[src/rtl/bus_copy_master_pkg.sv]
// Shared constants for the copy master: address windows, FSM states, default watchdog limit,
// and the window range check used by the job check step.
package bus_copy_master_pkg;

    localparam int ADDR_W = 16;

    localparam logic [ADDR_W-1:0] S0_LO = 16'h0000;
    localparam logic [ADDR_W-1:0] S0_HI = 16'h07FF;
    localparam logic [ADDR_W-1:0] S1_LO = 16'h7000;
    localparam logic [ADDR_W-1:0] S1_HI = 16'h71FF;

    localparam int DEFAULT_TIMEOUT = 32;

    typedef enum logic [2:0] {
        ST_IDLE,
        ST_CHECK,
        ST_RD_REQ,
        ST_RD_HOLD,
        ST_WR_REQ,
        ST_WR_HOLD,
        ST_FIN
    } state_e;

    function automatic logic in_window(input logic [ADDR_W:0]   first,
                                       input logic [ADDR_W:0]   last,
                                       input logic [ADDR_W-1:0] lo,
                                       input logic [ADDR_W-1:0] hi);
        return (first >= {1'b0, lo}) && (last <= {1'b0, hi});
    endfunction

    // The extra top bit of 'last' catches address wrap: a wrapped range can never sit under hi.
    function automatic logic range_ok(input logic [ADDR_W-1:0] base,
                                      input logic [ADDR_W:0]   count);
        logic [ADDR_W:0] first;
        logic [ADDR_W:0] last;
        first = {1'b0, base};
        last  = first + count - (ADDR_W+1)'(1);
        return in_window(first, last, S0_LO, S0_HI) || in_window(first, last, S1_LO, S1_HI);
    endfunction

endpackage

[src/rtl/bus_copy_master_if.sv]
// Master-side bus connection between the copy master and the bus arbiter/decoder.
interface bus_copy_master_if
    import bus_copy_master_pkg::*;
#(
    parameter int AW = ADDR_W,
    parameter int DW = 64
) ();

    logic          m_req;
    logic          m_wr;
    logic [AW-1:0] m_addr;
    logic [DW-1:0] m_dout;
    logic          m_grant;
    logic [DW-1:0] m_din;

    modport master (
        output m_req, m_wr, m_addr, m_dout,
        input  m_grant, m_din
    );

    modport slave (
        input  m_req, m_wr, m_addr, m_dout,
        output m_grant, m_din
    );

endinterface

[src/rtl/bus_copy_master_beat_timer.sv]
// Watchdog for one bus phase: counts cycles while enabled, restarts on clear,
// and flags expiry on the TIMEOUT-th cycle spent in the same phase.
module bus_copy_master_beat_timer
    import bus_copy_master_pkg::*;
#(
    parameter int TIMEOUT = DEFAULT_TIMEOUT
) (
    input  logic clk,
    input  logic reset_n,
    input  logic clear,
    input  logic enable,
    output logic expired
);

    localparam int CW = $clog2(TIMEOUT + 1);

    logic [CW-1:0] count_q;
    logic [CW-1:0] count_d;

    assign expired = enable && (count_q >= CW'(TIMEOUT - 1));

    always_comb begin
        count_d = count_q;
        if (clear) begin
            count_d = '0;
        end else if (enable && !expired) begin
            count_d = count_q + CW'(1);
        end
    end

    always_ff @(posedge clk or negedge reset_n) begin
        if (!reset_n) begin
            count_q <= '0;
        end else begin
            count_q <= count_d;
        end
    end

endmodule

[src/rtl/bus_copy_master.sv]
// Copy-job bus master: reads LEN words from SRC and writes each to DST, one bus beat per word.
// Optional COPY_CHECKSUM_EN adds a csum output holding the XOR of all words read in the job.
module bus_copy_master
    import bus_copy_master_pkg::*;
#(
    parameter int AW      = ADDR_W,
    parameter int DW      = 64,
    parameter int LENW    = 8,
    parameter int TIMEOUT = DEFAULT_TIMEOUT
) (
    input  logic            clk,
    input  logic            reset_n,
    input  logic            start,
    input  logic [AW-1:0]   src_addr,
    input  logic [AW-1:0]   dst_addr,
    input  logic [LENW-1:0] len,
    output logic            busy,
    output logic            done,
    output logic            err,
    bus_copy_master_if.master bus
`ifdef COPY_CHECKSUM_EN
    ,
    output logic [DW-1:0]   csum
`endif
);

    state_e          state_q, state_d;
    logic [AW-1:0]   src_q, src_d;
    logic [AW-1:0]   dst_q, dst_d;
    logic [LENW-1:0] rem_q, rem_d;
    logic [DW-1:0]   buf_q, buf_d;
    logic            busy_q, busy_d;
    logic            done_q, done_d;
    logic            err_q, err_d;
    logic            m_req_q, m_req_d;
    logic            m_wr_q, m_wr_d;
    logic [AW-1:0]   m_addr_q, m_addr_d;
    logic [DW-1:0]   m_dout_q, m_dout_d;
    logic            job_err;
    logic            timer_expired;
    logic            src_ok;
    logic            dst_ok;
`ifdef COPY_CHECKSUM_EN
    logic [DW-1:0]   csum_q, csum_d;
`endif

    assign src_ok = range_ok(src_q, (ADDR_W+1)'(rem_q));
    assign dst_ok = range_ok(dst_q, (ADDR_W+1)'(rem_q));

    bus_copy_master_beat_timer #(.TIMEOUT(TIMEOUT)) u_timer (
        .clk     (clk),
        .reset_n (reset_n),
        .clear   (state_d != state_q),
        .enable  (state_q inside {ST_RD_REQ, ST_RD_HOLD, ST_WR_REQ, ST_WR_HOLD}),
        .expired (timer_expired)
    );

    always_ff @(posedge clk or negedge reset_n) begin
        if (!reset_n) begin
            state_q  <= ST_IDLE;
            src_q    <= '0;
            dst_q    <= '0;
            rem_q    <= '0;
            buf_q    <= '0;
            busy_q   <= 1'b0;
            done_q   <= 1'b0;
            err_q    <= 1'b0;
            m_req_q  <= 1'b0;
            m_wr_q   <= 1'b0;
            m_addr_q <= '0;
            m_dout_q <= '0;
        end else begin
            state_q  <= state_d;
            src_q    <= src_d;
            dst_q    <= dst_d;
            rem_q    <= rem_d;
            buf_q    <= buf_d;
            busy_q   <= busy_d;
            done_q   <= done_d;
            err_q    <= err_d;
            m_req_q  <= m_req_d;
            m_wr_q   <= m_wr_d;
            m_addr_q <= m_addr_d;
            m_dout_q <= m_dout_d;
        end
    end

    // A beat only ends on grant low; a grant arriving in the expiry cycle still wins.
    always_comb begin
        state_d = state_q;
        src_d   = src_q;
        dst_d   = dst_q;
        rem_d   = rem_q;
        buf_d   = buf_q;
        job_err = 1'b0;
        unique case (state_q)
            ST_IDLE: begin
                if (start) begin
                    src_d   = src_addr;
                    dst_d   = dst_addr;
                    rem_d   = len;
                    state_d = ST_CHECK;
                end
            end
            ST_CHECK: begin
                if (rem_q == '0) begin
                    state_d = ST_FIN;
                end else if (src_ok && dst_ok) begin
                    state_d = ST_RD_REQ;
                end else begin
                    job_err = 1'b1;
                    state_d = ST_IDLE;
                end
            end
            ST_RD_REQ: begin
                if (bus.m_grant) begin
                    state_d = ST_RD_HOLD;
                end else if (timer_expired) begin
                    job_err = 1'b1;
                    state_d = ST_IDLE;
                end
            end
            ST_RD_HOLD: begin
                if (!bus.m_grant) begin
                    state_d = ST_WR_REQ;
                end else begin
                    buf_d = bus.m_din;
                    if (timer_expired) begin
                        job_err = 1'b1;
                        state_d = ST_IDLE;
                    end
                end
            end
            ST_WR_REQ: begin
                if (bus.m_grant) begin
                    state_d = ST_WR_HOLD;
                end else if (timer_expired) begin
                    job_err = 1'b1;
                    state_d = ST_IDLE;
                end
            end
            ST_WR_HOLD: begin
                if (!bus.m_grant) begin
                    src_d   = src_q + AW'(1);
                    dst_d   = dst_q + AW'(1);
                    rem_d   = rem_q - LENW'(1);
                    state_d = (rem_q == LENW'(1)) ? ST_FIN : ST_RD_REQ;
                end else if (timer_expired) begin
                    job_err = 1'b1;
                    state_d = ST_IDLE;
                end
            end
            ST_FIN: begin
                state_d = ST_IDLE;
            end
            default: begin
                state_d = ST_IDLE;
            end
        endcase
    end

    // Bus outputs follow the next state so they are already valid when the state is entered.
    always_comb begin
        busy_d   = (state_d != ST_IDLE);
        done_d   = (state_q == ST_FIN);
        err_d    = job_err;
        m_req_d  = (state_d == ST_RD_REQ) || (state_d == ST_WR_REQ);
        m_wr_d   = (state_d == ST_WR_REQ) || (state_d == ST_WR_HOLD);
        m_addr_d = m_addr_q;
        m_dout_d = m_dout_q;
        unique case (state_d)
            ST_RD_REQ, ST_RD_HOLD: begin
                m_addr_d = src_d;
            end
            ST_WR_REQ, ST_WR_HOLD: begin
                m_addr_d = dst_d;
                m_dout_d = buf_d;
            end
            default: begin
                m_addr_d = m_addr_q;
            end
        endcase
    end

`ifdef COPY_CHECKSUM_EN
    always_comb begin
        csum_d = csum_q;
        if (state_q == ST_IDLE && start) begin
            csum_d = '0;
        end else if (state_q == ST_RD_HOLD && !bus.m_grant) begin
            csum_d = csum_q ^ buf_q;
        end
    end

    always_ff @(posedge clk or negedge reset_n) begin
        if (!reset_n) begin
            csum_q <= '0;
        end else begin
            csum_q <= csum_d;
        end
    end

    assign csum = csum_q;
`endif

    assign busy       = busy_q;
    assign done       = done_q;
    assign err        = err_q;
    assign bus.m_req  = m_req_q;
    assign bus.m_wr   = m_wr_q;
    assign bus.m_addr = m_addr_q;
    assign bus.m_dout = m_dout_q;

endmodule

[src/flat_wrapper.sv]
// flat-port wrapper written by rule: the top's interface ports become plain ports
module bus_copy_master_flat import bus_copy_master_pkg::*;
#(
    parameter int AW      = ADDR_W,
    parameter int DW      = 64,
    parameter int LENW    = 8,
    parameter int TIMEOUT = DEFAULT_TIMEOUT
)
  (clk, reset_n, start, src_addr, dst_addr, len, busy, done, err, bus_m_req, bus_m_wr, bus_m_addr, bus_m_dout, bus_m_grant, bus_m_din);
  bus_copy_master_if #(.AW(AW), .DW(DW)) bus_i ();
  input  logic clk;
  input  logic reset_n;
  input  logic start;
  input  logic [AW-1:0] src_addr;
  input  logic [AW-1:0] dst_addr;
  input  logic [LENW-1:0] len;
  output logic busy;
  output logic done;
  output logic err;
  output wire logic [$bits(bus_i.m_req)-1:0] bus_m_req;
  output wire logic [$bits(bus_i.m_wr)-1:0] bus_m_wr;
  output wire logic [$bits(bus_i.m_addr)-1:0] bus_m_addr;
  output wire logic [$bits(bus_i.m_dout)-1:0] bus_m_dout;
  input wire logic [$bits(bus_i.m_grant)-1:0] bus_m_grant;
  input wire logic [$bits(bus_i.m_din)-1:0] bus_m_din;
  assign bus_m_req = bus_i.m_req;
  assign bus_m_wr = bus_i.m_wr;
  assign bus_m_addr = bus_i.m_addr;
  assign bus_m_dout = bus_i.m_dout;
  assign bus_i.m_grant = bus_m_grant;
  assign bus_i.m_din = bus_m_din;
  bus_copy_master #(.AW(AW), .DW(DW), .LENW(LENW), .TIMEOUT(TIMEOUT)) u_core (.clk(clk), .reset_n(reset_n), .start(start), .src_addr(src_addr), .dst_addr(dst_addr), .len(len), .busy(busy), .done(done), .err(err), .bus(bus_i));
endmodule
[config.mk]
export PLATFORM = asap7
export DESIGN_NAME = bus_copy_master_flat
export DESIGN_NICKNAME = d
export VERILOG_FILES = /design/src/rtl/bus_copy_master_pkg.sv /design/src/rtl/bus_copy_master_if.sv /design/src/rtl/bus_copy_master_beat_timer.sv /design/src/rtl/bus_copy_master.sv /design/src/flat_wrapper.sv
export SDC_FILE = /design/constraint.sdc
export NUM_CORES = 1
export LEC_CHECK = 0
export BUFFER_PORTS_ARGS = -buffer_cell BUFx3_ASAP7_75t_R
export CAP_MARGIN = 20
export CORE_MARGIN = 1
export CORE_UTILIZATION = 50
export CORNER = TC
export DETAILED_ROUTE_END_ITERATION = 12
export PLACE_DENSITY = 0.78
export REMOVE_ABC_BUFFERS = 1
export SLEW_MARGIN = 20
export SYNTH_ARGS = -nofsm -noshare
export SYNTH_HDL_FRONTEND = slang
export SYNTH_SLANG_ARGS = --single-unit
[constraint.sdc]
# times in ps, capacitances in fF
create_clock -name clk -period 690 [get_ports clk]
set_input_delay 69 -clock clk [delete_from_list [all_inputs] [get_ports clk]]
set_output_delay 69 -clock clk [all_outputs]
set_load 3 [all_outputs]
* Word level (Yosys, flattened, before mapping) *
Index checks and enable logic that the tools add are counted.
Widths: inputs -> output; s select.

operators by class
  reduce and logical (&&, ||, !) cells = 22
  multipliers = 0
  muxes and demuxes = 30
  order comparisons = 7
  shifts and indexed selects = 0
  bitwise gates (word level) = 0
  add/subtract/negate cells = 8
  div/mod/pow operators = 0
  eq/ne operators = 14

operator list
  cell                   count
  $mux 64                2
  $pmux 16 s2            3
  $mux 16                4
  $add 16x8->17          2
  $le 17x11->1 const B   2
  $le 17x15->1 const B   2
  $sub 17x1->17 const B  2
  $add 16x1->16 const B  2
  $ge 16x15->1 const B   2
  $mux 3                 8
  $pmux 3 s6             1
  $mux 8                 2
  $pmux 8 s2             1
  $eq 3x3->1 const B     5
  $eq 3x2->1 const B     4
  $mux 6                 2
  $eq 8x1->1 const B     1
  $logic_not 8->1        1
  $reduce_or 2->1        4
  $sub 8x1->8 const B    1
  $add 6x1->6 const B    1
  $ge 6x5->1 const B     1
  $reduce_bool 2->1      3
  $logic_and 1x1->1      5
  other kinds (12)       20

word-level totals
  memories = 0
  bits in registers = 198
  bits in latches = 0
  input bits = 108
  memory bits (read-only) = 0
  bits in writable memories = 0

* Logic depth before layout (Yosys ltp) *
Gate-level depths: netlist (run 1).

  depth in word-level cells = 12
  depth in mapped cells = 15

* By module *
From an unflattened synthesis (run 1), not the netlist that was laid out.

second synthesis, totals
  cells, all modules = 1370
  area, all modules = 183.139 µm²

by module, submodules not included
  module                      sequential area each (µm²)  instances  cells each  area each (µm²)
  bus_copy_master             72.783                      1          1338        178.357
  bus_copy_master_beat_timer  2.274                       1          32          4.782

* Worst setup path after synthesis (run 1) *
OpenSTA, ideal clock, no wires.

  kind = reg2reg
  start point = reg u_core.rem_q[7]
  end point = reg u_core.m_addr_q[10], in the netlist u_core.bus.m_addr[10]
  clock period less this slack = 523.2 ps
  required time = 661.5 ps
  setup time = 28.5 ps
  cell stages (with the launch flop) = 16
  arrival time = 494.7 ps
  slack = 166.8 ps
  cells stage by stage = DFFASRHQNx1 > BUFx6f > XNOR2x2 > OA21x2 > OR4x1 > AO21x2 > AND4x1 > OR4x1 > OR5x1 > AO21x1 > AO221x1 > BUFx6f > OA211x2 > BUFx6f > BUFx12f > AOI221x1

between the ends
  word-level cells in the longest chain between the ends = 12
  elaborated cells on any way between the ends = 28
  those cells by class = add/sub (4); order compare (4); eq/ne (5); mux (6); reduce/logical (9)

ends and longest elaborated chain
  element                                                  RTL line                   source
  start, declared                                          bus_copy_master.sv:30      logic [LENW-1:0] rem_q, rem_d;
  start signal, assigned                                   bus_copy_master.sv:76      rem_q <= rem_d;
  $add 16x8->17                                            bus_copy_master_pkg.sv:37  last = first + count - (ADDR_W+1)'(1);
  $sub 17x1->17                                            bus_copy_master_pkg.sv:37
  $le 17x15->1                                             bus_copy_master_pkg.sv:28  return (first >= {1'b0, lo}) && (last <= {1'b0, hi});
  $logic_and 1x1->1                                        bus_copy_master_pkg.sv:28
  $logic_or 1x1->1                                         bus_copy_master_pkg.sv:38  return in_window(first, last, S0_LO, S0_HI) || in_window(first, last, S1_LO, S1_HI);
  $logic_and 1x1->1                                        bus_copy_master.sv:108     end else if (src_ok && dst_ok) begin
  $mux 2                                                   bus_copy_master.sv:108
  $mux 3                                                   bus_copy_master.sv:106     if (rem_q == '0) begin
  $pmux 3 s6 *                                             bus_copy_master.sv:96      unique case (state_q)
  $eq 3x3->1 / $eq 3x2->1 (equally long branches)          bus_copy_master.sv:171     unique case (state_d)
  $reduce_or 2->1                                          bus_copy_master.sv:171
  $pmux 16 s2 / $reduce_bool 2->1 (equally long branches)  --
  end signal, assigned                                     bus_copy_master.sv:83      m_addr_q <= m_addr_d;
  end, declared                                            bus_copy_master.sv:37      logic [AW-1:0] m_addr_q, m_addr_d;

Every way passes the cells marked *; elsewhere a longest branch is shown, timed or not.
A chain may end at the register's enable or synchronous reset.

* Worst setup path in the final report (run 1) *
  start point = reg u_core.rem_q[4]
  end point = reg u_core.m_addr_q[5], in the netlist u_core.bus.m_addr[5]

The elaborated chain is that of the path after synthesis.

==> results of run 1 <==
-- power by group through the flow --
stage               combinational (mW)  sequential (mW)  clock, mW
global placement                  1.24            0.745          0
finish                            1.28            0.740      0.266
detailed placement                1.26            0.747          0
global route                      1.33            0.751      0.278
CTS                               1.26            0.739      0.268
floorplan                         1.01            0.726          0
-- cell type report --
class                           count  share of cell area
Tie cell                          198              0.0417
Inverter                          165              0.0348
Tap cell                          136              0.0191
Sequential cell                   198               0.362
Clock buffer                       21              0.0188
Timing Repair Buffer              270               0.114
Clock inverter                     11             0.00990
Multi-Input combinational cell    798               0.400
-- worst reg2reg max path, stage by stage (launching register included) --
cell and delay (ps):
DFFASRHQNx1 119, NAND2x1 47, XNOR2x2 43, OR4x1 43, AO21x2 32, AND4x1 17
OR4x1 39, OR5x1 39, AO21x1 23, AO221x1 34, BUFx3 34, OAI21x1 59
AOI221x1 37
-- synthesized netlist by cell type, types with 6 or more instances --
master         n  area share
OR2x2         31       0.016
AOI221x1      17       0.020
OAI21x1       15       0.010
XOR2x2        15       0.014
DFFASRHQNx1  198        0.43
AND3x1        27       0.014
OA21x2        88       0.052
AND4x1        20       0.012
NAND2x1      102       0.051
AND2x2        91       0.046
OA211x2       12      0.0081
XNOR2x1        6      0.0061
OR5x1          7      0.0047
AOI21x1       24       0.016
XNOR2x2       20       0.019
AO32x1        30       0.020
NOR2x1        36       0.018
BUFx6f         7      0.0059
OR4x1          8      0.0047
AO221x1       10      0.0084
BUFx3         12      0.0061
OR3x1         44       0.022
AND5x1         8      0.0054
OAI22x1       11      0.0093
INVx1        165       0.042
AO21x1       144       0.073
BUFx2         70       0.029
-- kinds of logic after synthesis --
family,after synthesis,synth area share
and+or+nand+nor,382,0.200
adders and majority gates,3,0.00227
xor gates and xnor gates,41,0.0384
other,1,0.000252
buffers and inverters,259,0.0872
AOI/OAI and AO/OA,372,0.238
DFF,198,0.433
-- final timing paths --
path / start / cells past startpoint / end
max: u_core.rem_q[4]$_DFFE_PN0P_ / 12 / u_core.bus.m_addr[5]$_DFFE_PN0P_
min: src_addr[0] / 3 / u_core.src_q[0]$_DFF_PN0_
max reg2reg: u_core.rem_q[4]$_DFFE_PN0P_ / 12 / u_core.bus.m_addr[5]$_DFFE_PN0P_
min reg2reg: u_core.bus.m_addr[10]$_DFFE_PN0P_ / 1 / u_core.bus.m_addr[10]$_DFFE_PN0P_
max in group asynchronous: reset_n / 5 / u_core.buf_q[23]$_DFF_PN0_
min in group asynchronous: reset_n / 3 / u_core.src_q[11]$_DFF_PN0_
-- registers in the layout (all words and copies together), names as in the netlist --
register,count
u_core.src_q,16
u_core.bus.m_addr,16
u_core.done,1
u_core.buf_q,64
u_core.dst_q,16
u_core.bus.m_req,1
u_core.err,1
u_core.u_timer.count_q,6
u_core.rem_q,8
u_core.busy,1
u_core.state_q,3
u_core.bus.m_wr,1
u_core.bus.m_dout,64
-- through the flow --
step	hold slack [ps]	instances	instance area, sq um
2_1_floorplan	47.8	1359	174
3_3_place_gp	62.0	1694	196
3_5_place_dp	61.6	1694	196
4_1_cts	0.00248	1759	204
5_1_grt	-0.345	1797	208
6_report	4.31	1797	208
-- metal layers --
| layer | GRT usage | vias to the layer above | part of all wire |
|---|---|---|---|
| M2 | 0.258 | 7284 | 0.36 |
| M1 | - | 4815 | - |
| M6 | 0 | 0 | 0 |
| M3 | 0.221 | 987 | 0.49 |
| M4 | 0.0317 | 134 | 0.12 |
| M5 | 0.0249 | 0 | 0.031 |
| M7 | 0 | - | 0 |
==> results by group, run 1 <==
Synthesis
  • Synthesized area per cell: 0.138 sq um
  • Mapped Cells: 1256
  • Async set or reset register ratio after synthesis: 1.00
  • Mapped Area: 173 sq um
  • Synth unique cells: 45
  • Top_reg_cell synth: DFFASRHQNx1
  • Number of synthesized register bits: 198
  • Yosys warns: 1
  • Seq/Total Area, Yosys: 0.433

Final layout
  • FF/Latch Area: 75.1 sq um
  • Multi-input gate area: 83.1 sq um
  • Area Overhead vs Synth: 19.8%
  • Number of diodes: 0
  • Number of nets in the layout: 1756
  • Filler Cell Count: 1711
  • Final Core Density: 0.609
  • Share of cells above drive strength 1: 0.348
  • Most frequent cells in the layout: DFFASRHQNx1 (198), TIEHIx1 (198), BUFx3 (195), INVx1 (164), AO21x1 (144)

Detailed routing
  • DRT M2 WL: 1410 um
  • Via/cell ratio: 7.36
  • DRC viols: 0
  • Final ANT Viol Nets: 0
  • DR WL M3: 1940 um
  • Via count: 13200
  • Pre-antenna DRT Iters: 4
  • Number of DRC markers in iteration 0: 392
  • DR WL/cell: 2.19 um
  • Total Routed Length: 3940 um
  • M4 wire length: 455 um

Power
  • Pwr Total: 2.28 mW
  • Pwr Density: 11000 nW/um^2
  • Sw frac: 0.416
  • Comb pwr share: 0.559
  • Clk pwr share: 0.117
  • Internal power: 1.33 mW
  • Seq pwr share: 0.324
  • P_sw: 0.949 mW
  • LEAKAGE: 146 nW
  • VDD IR max: 3290 uV

STA
  • Skew final: 8.53 ps
  • Fin. Hold Viols: 0
  • Final setup fails: 0
  • Final Max Tran Viols: 0
  • Worst slew margin: 0.331
  • Final setup TNS: 0 ps
  • Maximum clock rate: 1720 MHz
  • Fraction of the cycle the final worst path needs: 0.841
  • Worst-Margin Slew: 214 ps
  • Unrepaired setup endpoints after global routing: no
  • Final WS setup: 110 ps
  • Period minus WS final: 580 ps

Worst setup path
  • CP most frequent cell: OR4x1
  • Required time of the critical path: 766 ps
  • Arrival time worst endpoint: 656 ps
  • WP buf/inv: 1
  • Worst setup EP type: register
  • Startpoint types: register
  • Crit-path slowest cell: DFFASRHQNx1
  • CP Class: register to register
  • Critical path peak fanout: 18
  • CP Cell Sequence: NAND2x1 > XNOR2x2 > OR4x1 > AO21x2 > AND4x1 > OR4x1 > OR5x1 > AO21x1 > AO221x1 > BUFx3 > OAI21x1 > AOI221x1
  • Delay-heaviest family, CP: simple AND/OR/NAND/NOR gates
  • Slowest cell delay on critical path: 119 ps
  • Reg2reg setup slack: 110 ps

Floorplan
  • Die Ht: 20.6 um
  • Starting Density: 0.508
  • Site Rows: 68
  • Chip Width: 20.6 um
  • Top-level port count: 193
  • Core ar.: 341 sq um
  • Total die area: 425 sq um

Clocking
  • Hold_buf cts: 33
  • CTS Buf Count: 17
  • Clock sink count: 198
  • Worst-skew pair later-pin latency: 90 ps
  • Longest Clk Path Bufs: 2
  • Cts repair resizes: 0
  • Clock slew at reported path FFs: 20 ps
  • CTS tree: built
  • Clock Tree Root: BUFx4
  • Post-CTS Setup Inserts: 0
  • H-tree depth: 4

GRT
  • First-pass GRT wire length: 6040 um
  • Largest net degree at the start of global routing: 171
  • Remaining global-route overflow: 0
  • Vias in the first global route: 11600
  • Aggregate global-route resource usage: 0.109

Placement
  • Post-place setup slack: 125 ps
  • DP HPWL: 2760 um
  • I/O Buffers: 192
  • GPL Wtd Cong: 0.595

Worst hold path
  • Hold crit path type: input port to register

Flow run
  • Max cap viols: 0

Run status
  • Outcome: completed
Power figures use the tool's default switching activity.
==> inputs of run 2 (changes only) <==
Clock period 690 ps to 570 ps, I/O delays scaled along.
==> run 2 against run 1 <==
Via count increased by 1.5%. Design area rose by 2.5%. Sequential power increased by 17%. Critical path depth is the same. Clock skew grew 2.0 ps. Combinational power increased by 27%. Utilization grew 1.5 points. Flip-flop and latch count is the same. First-iteration DRC count decreased by 3.1%. Worst hold slack worse by 0.82 ps. Non-clock buffer count grew 61. Total power is 23% higher.
==> results by group, run 2 (synthesis results as in run 1) <==
Run status
  • Outcome: completed (unchanged)

Worst setup path
  • R2r startpoint: u_core.rem_q[6]$_DFFE_PN0P_ (was u_core.rem_q[4]$_DFFE_PN0P_)
  • CP Launch Point: u_core.rem_q[6]$_DFFE_PN0P_ (was u_core.rem_q[4]$_DFFE_PN0P_)
  • Reg2reg setup slack: 26 ps (was 110 ps)
  • Arrival time worst endpoint: 608 ps (was 656 ps)
  • Critical path peak fanout: 9 (was 18)
  • Required time of the critical path: 634 ps (was 766 ps)
  • Worst setup EP type: register (unchanged)
  • CP Class: register to register (unchanged)
  • Startpoint types: register (unchanged)

Floorplan
  • Site Rows: 68 (unchanged)
  • Core ar.: 341 sq um (unchanged)
  • Die Ht: 20.6 um (unchanged)
  • Top-level port count: 193 (unchanged)
  • Total die area: 425 sq um (unchanged)
  • Starting Density: 0.508 (unchanged)
  • Chip Width: 20.6 um (unchanged)

Clocking
  • Clock Tree Root: BUFx4 (unchanged)
  • Clock slew at reported path FFs: 23 ps (was 20 ps)
  • Worst-skew pair later-pin latency: 91 ps (was 90 ps)
  • CTS Buf Count: 17 (unchanged)
  • Clock sink count: 198 (unchanged)
  • CTS tree: built (unchanged)
  • H-tree depth: 4 (unchanged)
  • Cts repair resizes: 0 (unchanged)
  • Longest Clk Path Bufs: 2 (unchanged)

STA
  • Worst-Margin Slew: 196 ps (was 214 ps)
  • Period minus WS final: 544 ps (was 580 ps)
  • Fin. Hold Viols: 0 (unchanged)
  • Final Max Tran Viols: 0 (unchanged)
  • Skew final: 10.5 ps (was 8.53 ps)
  • Fraction of the cycle the final worst path needs: 0.954 (was 0.841)
  • Final setup fails: 0 (unchanged)
  • Maximum clock rate: 1840 MHz (was 1720 MHz)
  • Unrepaired setup endpoints after global routing: no (unchanged)
  • Final WS setup: 26.0 ps (was 110 ps)
  • Worst slew margin: 0.388 (was 0.331)

Detailed routing
  • DR WL/cell: 2.14 um (was 2.19 um)
  • DRT M2 WL: 1430 um (was 1410 um)
  • Pre-antenna DRT Iters: 4 (unchanged)
  • Via/cell ratio: 7.22 (was 7.36)
  • M4 wire length: 445 um (was 455 um)
  • Final ANT Viol Nets: 0 (unchanged)
  • Number of DRC markers in iteration 0: 380 (was 392)
  • Total Routed Length: 3980 um (was 3940 um)
  • DRC viols: 0 (unchanged)
  • DR WL M3: 1950 um (was 1940 um)
  • Via count: 13400 (was 13200)

GRT
  • Aggregate global-route resource usage: 0.112 (was 0.109)
  • Remaining global-route overflow: 0 (unchanged)
  • First-pass GRT wire length: 6170 um (was 6040 um)
  • Largest net degree at the start of global routing: 100 (was 171)
  • Vias in the first global route: 12000 (was 11600)

Worst hold path
  • Hold crit path type: input port to register (unchanged)
  • Hold_sp: bus_m_din[8] (was src_addr[0])

Final layout
  • Number of nets in the layout: 1817 (was 1756)
  • Filler Cell Count: 1725 (was 1711)
  • Post-layout instance area: 213 sq um (was 208 sq um)
  • Non-Filler Instances: 1858 (was 1797)
  • Commonest non-fill, non-tap cell in the layout: BUFx3
  • Share of cells above drive strength 1: 0.371 (was 0.348)
  • Number of diodes: 0 (unchanged)
  • Final Core Density: 0.624 (was 0.609)
  • Area Overhead vs Synth: 22.8% (was 19.8%)
  • Most frequent cells in the layout: BUFx3 (214), DFFASRHQNx1 (198), TIEHIx1 (198), INVx1 (164), AO21x1 (144) (was DFFASRHQNx1 (198), TIEHIx1 (198), BUFx3 (195), INVx1 (164), AO21x1 (144))

Flow run
  • Max cap viols: 0 (unchanged)

Placement
  • GPL Wtd Cong: 0.578 (was 0.595)
  • Placement Cell Area: 197 sq um (was 196 sq um)
  • Post-place setup slack: 14.9 ps (was 125 ps)
  • Dpl cells: 1714 (was 1694)
  • I/O Buffers: 192 (unchanged)
  • DP HPWL: 2800 um (was 2760 um)

Power
  • LEAKAGE: 152 nW (was 146 nW)
  • VDD IR max: 3640 uV (was 3290 uV)
  • Pwr Total: 2.81 mW (was 2.28 mW)
  • Pwr Density: 13200 nW/um^2 (was 11000 nW/um^2)
[run 2: path summary, 6_finish.rpt]
check	depth (start not counted)	endpoint
worst max-delay path	12	u_core.bus.m_addr[15]$_DFFE_PN0P_
worst min-delay path	3	u_core.buf_q[8]$_DFF_PN0_
worst max register to register	12	u_core.bus.m_addr[15]$_DFFE_PN0P_
worst min register to register	1	u_core.bus.m_addr[11]$_DFFE_PN0P_
max in group asynchronous	6	u_core.buf_q[40]$_DFF_PN0_
min in group asynchronous	4	u_core.src_q[11]$_DFF_PN0_
[run 2: through the flow]
stage	hold slack [ps]	TNS, ps
floorplan	35.8	-31456
global placement	61.8	0
detailed placement	62.8	0
CTS	0.533	0
global route	0.100	0
finish	3.49	0
[run 2: what timing repair did]
item	CTS	global route
setup endpoints to repair	0	14
endpoints found under the hold margin	75	76
setup buffers	0	5
hold buffers	76	29
[run 2: layout make-up]
cell class              count  area (sq um)  area share
clock inverters            14          2.54      0.0119
clock buffers              18          3.54      0.0167
flip-flops and latches    198          75.1       0.353
repair buffers            331          28.7       0.135
well taps                 136          3.97      0.0186
tie cells                 198          8.66      0.0407
inverters                 165          7.23      0.0340
multi-input cells         798          83.1       0.391
[run 2: power breakdown]
group | switching (mW) | total, mW | internal (mW)
combinational | 0.820 | 1.62 | 0.800
sequential | 0.169 | 0.863 | 0.694
clock | 0.179 | 0.328 | 0.149
total | 1.17 | 2.81 | 1.64
[run 2: routing by layer]
layer,vias to the layer above,part of all wire,global-route usage
M7,-,0,0
M6,0,0,0
M5,2,0.038,0.0310
M4,152,0.11,0.0282
M3,1024,0.49,0.221
M2,7306,0.36,0.268
M1,4938,-,-
[run 2: worst max-delay path, stage by stage, from the launching register on]
cell	delay [ps]
DFFASRHQNx1	91
XOR2x2	54
XNOR2x2	37
OR4x1	42
AO21x2	32
AND4x1	18
OR4x1	38
OR5x1	39
AO21x1	24
AO221x1	47
OA211x2	50
BUFx6f	26
AOI221x1	17
==> inputs of run 3 (changes only) <==
Settings changed: PLACE_DENSITY 0.78 to 0.77, SYNTH_HIERARCHICAL set to 1, SYNTH_MINIMUM_KEEP_SIZE set to 0.
==> run 3 against run 2 <==
Total power up 9.3%. Area after synthesis up 5.7%. Sequential share of layout area down 1.8 points. Design area up 5.4%. Die area up 5.1%. First-iteration DRC count up 21%. Count of clock-buffer cells in the layout up 2. Routed wire length up 7.4%. Critical endpoint is now u_core/bus.m_addr[1]$_DFFE_PN0P_. Largest power group unchanged.
==> results by group, run 3 <==
Flow run
  • Max cap viols: 0 (unchanged)

Power
  • Comb pwr share: 0.634 (was 0.576)
  • Internal power: 1.79 mW (was 1.64 mW)
  • VDD IR max: 4330 uV (was 3640 uV)
  • Clk pwr share: 0.102 (was 0.117)
  • Pwr Density: 13700 nW/um^2 (was 13200 nW/um^2)
  • Sw frac: 0.418 (was 0.415)
  • LEAKAGE: 166 nW (was 152 nW)
  • Seq pwr share: 0.264 (was 0.307)
  • Pwr Total: 3.07 mW (was 2.81 mW)
  • P_sw: 1.28 mW (was 1.17 mW)

Synthesis
  • Yosys warns: 34 (was 1)
  • Yosys top cell by area: DFFASRHQNx1 (unchanged)
  • Count leader, synth: DFFASRHQNx1 (unchanged)
  • Simple-Gate Fraction of Synth Area: 0.194 (was 0.200)
  • Seq/Total Area, Yosys: 0.410 (was 0.433)
  • Async set or reset register ratio after synthesis: 1.00 (unchanged)
  • Number of synthesized register bits: 198 (unchanged)
  • Synthesized area per cell: 0.134 sq um (was 0.138 sq um)
  • Top_reg_cell synth: DFFASRHQNx1 (unchanged)
  • Mapped Cells: 1370 (was 1256)
  • Area share of fa/ha/maj cells after synthesis: 0.000717 (was 0.00227)
  • Mapped Area: 183 sq um (was 173 sq um)
  • Area contributors post-synth: DFFASRHQNx1 (41%), OA21x2 (8.8%), AO21x1 (7.8%) (was DFFASRHQNx1 (43%), AO21x1 (7.3%), OA21x2 (5.2%))
  • Synth top cells by count: DFFASRHQNx1 (198), INVx1 (165), AO21x1 (164) (was DFFASRHQNx1 (198), INVx1 (165), AO21x1 (144))
  • Largest family of logic cells by synthesized area: compound AO/OA/AOI/OAI gates (unchanged)
  • Post-synthesis compound-gate area fraction: 0.272 (was 0.238)
  • Synth unique cells: 43 (was 45)
  • XOR/XNOR share of the synthesized area: 0.0360 (was 0.0384)
  • Top-area cell type share of the netlist area: 0.410 (was 0.433)

Floorplan
  • Starting Density: 0.508 (about the same)
  • Die Ht: 21.1 um (was 20.6 um)
  • Top-level port count: 193 (unchanged)
  • Core ar.: 360 sq um (was 341 sq um)
  • Total die area: 447 sq um (was 425 sq um)
  • Chip Width: 21.1 um (was 20.6 um)
  • Site Rows: 70 (was 68)

Placement
  • Placement Cell Area: 210 sq um (was 197 sq um)
  • GPL Wtd Cong: 0.596 (was 0.578)
  • Dpl cells: 1842 (was 1714)
  • I/O Buffers: 192 (unchanged)
  • DP HPWL: 3100 um (was 2800 um)

Final layout
  • Commonest non-fill, non-tap cell in the layout: BUFx3 (unchanged)
  • Multi-input gate area: 92.0 sq um (was 83.1 sq um)
  • Most frequent cells in the layout: BUFx3 (243), DFFASRHQNx1 (198), TIEHIx1 (198), INVx1 (165), AO21x1 (164) (was BUFx3 (214), DFFASRHQNx1 (198), TIEHIx1 (198), INVx1 (164), AO21x1 (144))
  • Filler Cell Count: 1823 (was 1725)
  • Final Core Density: 0.622 (was 0.624)
  • Number of nets in the layout: 1922 (was 1817)
  • Post-layout instance area: 224 sq um (was 213 sq um)
  • Non-Filler Instances: 1967 (was 1858)
  • Share of cells above drive strength 1: 0.367 (was 0.371)
  • Number of diodes: 0 (unchanged)
  • FF/Latch Area: 75.1 sq um (unchanged)
  • Area Overhead vs Synth: 22.4% (was 22.8%)

Detailed routing
  • Highest Signal Layer: M5
  • Final ANT Viol Nets: 0 (unchanged)
  • Via count: 14500 (was 13400)
  • Total Routed Length: 4270 um (was 3980 um)
  • DR WL/cell: 2.17 um (was 2.14 um)
  • DR WL M3: 2150 um (was 1950 um)
  • DRT M2 WL: 1540 um (was 1430 um)
  • Pre-antenna DRT Iters: 4 (unchanged)
  • Via/cell ratio: 7.39 (was 7.22)
  • DRC viols: 0 (unchanged)
  • M4 wire length: 435 um (was 445 um)
  • Number of DRC markers in iteration 0: 458 (was 380)

STA
  • Final setup TNS: 0 ps (unchanged)
  • Final setup fails: 0 (unchanged)
  • Unrepaired setup endpoints after global routing: yes (was no)
  • Fin. Hold Viols: 0 (unchanged)
  • Skew final: 6.60 ps (was 10.5 ps)
  • Worst slew margin: 0.564 (was 0.388)
  • Period minus WS final: 562 ps (was 544 ps)
  • Worst-Margin Slew: 140 ps (was 196 ps)
  • Fraction of the cycle the final worst path needs: 0.986 (was 0.954)
  • Maximum clock rate: 1780 MHz (was 1840 MHz)
  • Final Max Tran Viols: 0 (unchanged)

Worst hold path
  • Hold crit path type: input port to register (unchanged)

Clocking
  • CTS tree: built (unchanged)
  • Longest Clk Path Bufs: 2 (unchanged)
  • Clock sink count: 198 (unchanged)
  • CTS Buf Count: 17 (unchanged)
  • Clock Tree Root: BUFx4 (unchanged)
  • Worst-skew pair later-pin latency: 90 ps (was 91 ps)
  • H-tree depth: 4 (unchanged)
  • Clock slew at reported path FFs: 21 ps (was 23 ps)

Worst setup path
  • CP Class: register to register (unchanged)
  • Startpoint types: register (unchanged)
  • Arrival time worst endpoint: 629 ps (was 608 ps)
  • Worst setup EP type: register (unchanged)
  • Crit-path slowest cell: DFFASRHQNx1 (unchanged)
  • CP Cell Sequence: XNOR2x1 > OR4x1 > AO32x1 > OA21x2 > OR3x1 > OR4x1 > OA211x2 > OA31x2 > OA222x2 > BUFx6f > BUFx6f > OR3x1 > INVx1 > OR4x1 (was XOR2x2 > XNOR2x2 > OR4x1 > AO21x2 > AND4x1 > OR4x1 > OR5x1 > AO21x1 > AO221x1 > OA211x2 > BUFx6f > AOI221x1)
  • Slowest cell delay on critical path: 81 ps (was 91 ps)
  • Required time of the critical path: 637 ps (was 634 ps)
  • Critical path peak fanout: 22 (was 9)
  • CP most frequent cell: OR4x1 (unchanged)

GRT
  • Aggregate global-route resource usage: 0.113 (was 0.112)
  • Vias in the first global route: 12900 (was 12000)
  • First-pass GRT wire length: 6610 um (was 6170 um)
  • Remaining global-route overflow: 0 (unchanged)
  • Largest net degree at the start of global routing: 97 (was 100)

Run status
  • Outcome: completed (unchanged)
## run 3: cell count changes after synthesis, moves of 16 or more
cell	previous run	this run
NAND2x1	102	121
BUFx2	70	107
AND2x2	91	30
OA21x2	88	158
AO21x1	144	164
AND3x1	27	43
AOI221x1	17	1
## run 3: cell type report
cell class,count,area share
Multi-Input combinational cell,886,0.410
Tap cell,140,0.0182
Clock buffer,20,0.0165
Sequential cell,198,0.335
Clock inverter,12,0.0112
Timing Repair Buffer,348,0.138
Inverter,165,0.0322
Tie cell,198,0.0386
## run 3: repair_timing
action,CTS,global route
setup buffers,0,4
pin swaps,0,3
hold buffers,75,10
gates resized for setup,1,13
setup endpoints to repair,14,73
endpoints found under the hold margin,78,17
gates cloned,0,2
## run 3: cells by family (layout without fill, tap and decap cells)
logic type	Yosys count	after routing
AND/OR/NAND/NOR	380	380
other	2	198
flip-flops	198	198
buffers and inverters	284	545
XOR/XNOR	41	41
adder cells (fa/ha/maj)	1	1
AO/OA/AOI/OAI	464	464
## run 3: routing by layer
| metal | track usage | vias up |
|---|---|---|
| M3 | 0.231 | 1069 |
| M1 | - | 5373 |
| M5 | 0.0320 | 0 |
| M4 | 0.0251 | 157 |
| M2 | 0.265 | 7942 |
| M6 | 0 | 0 |
| M7 | 0 | - |
## run 3: critical path: cells and delay by family (launching register included)
| family | cells | cell delay (ps) |
|---|---|---|
| buf+inv | 3 | 73 |
| xor+xnor | 1 | 38 |
| compound gates | 5 | 169 |
| simple gates | 5 | 168 |
| flops | 1 | 81 |
## run 3: path summary, 6_finish.rpt
kind | start | endpoint | slack (ps) | cells past startpoint
min reg2reg | u_core/u_timer/count_q[4]$_DFFE_PN0P_ | u_core/u_timer/count_q[4]$_DFFE_PN0P_ | 61 | 1
max reg2reg | u_core/rem_q[5]$_DFFE_PN0P_ | u_core/bus.m_addr[1]$_DFFE_PN0P_ | 8 | 14
max | u_core/rem_q[5]$_DFFE_PN0P_ | u_core/bus.m_addr[1]$_DFFE_PN0P_ | 8 | 14
max in group asynchronous | reset_n | u_core/buf_q[4]$_DFF_PN0_ | 413 | 6
min in group asynchronous | reset_n | u_core/bus.m_dout[56]$_DFFE_PN0P_ | 10 | 4
min | bus_m_din[40] | u_core/buf_q[40]$_DFF_PN0_ | 5 | 3
## run 3: stage by stage
stage / worst slack (ps) / hold WS [ps]
global placement: 13.9 / 61.5
finish: 7.84 / 5.47
floorplan: -377 / 35.8
global route: -0.167 / 0.0140
detailed placement: 4.38 / 61.9
CTS: 2.37 / 0.187
## run 3: power groups by stage
| stage | sequential [mW] | clock (mW) | combinational [mW] |
|---|---|---|---|
| 2_1_floorplan | 0.863 | 0 | 1.45 |
| 4_1_cts | 0.810 | 0.316 | 1.92 |
| 3_5_place_dp | 0.821 | 0 | 1.90 |
| 5_1_grt | 0.821 | 0.328 | 2.02 |
| 6_report | 0.811 | 0.315 | 1.95 |
| 3_3_place_gp | 0.818 | 0 | 1.88 |
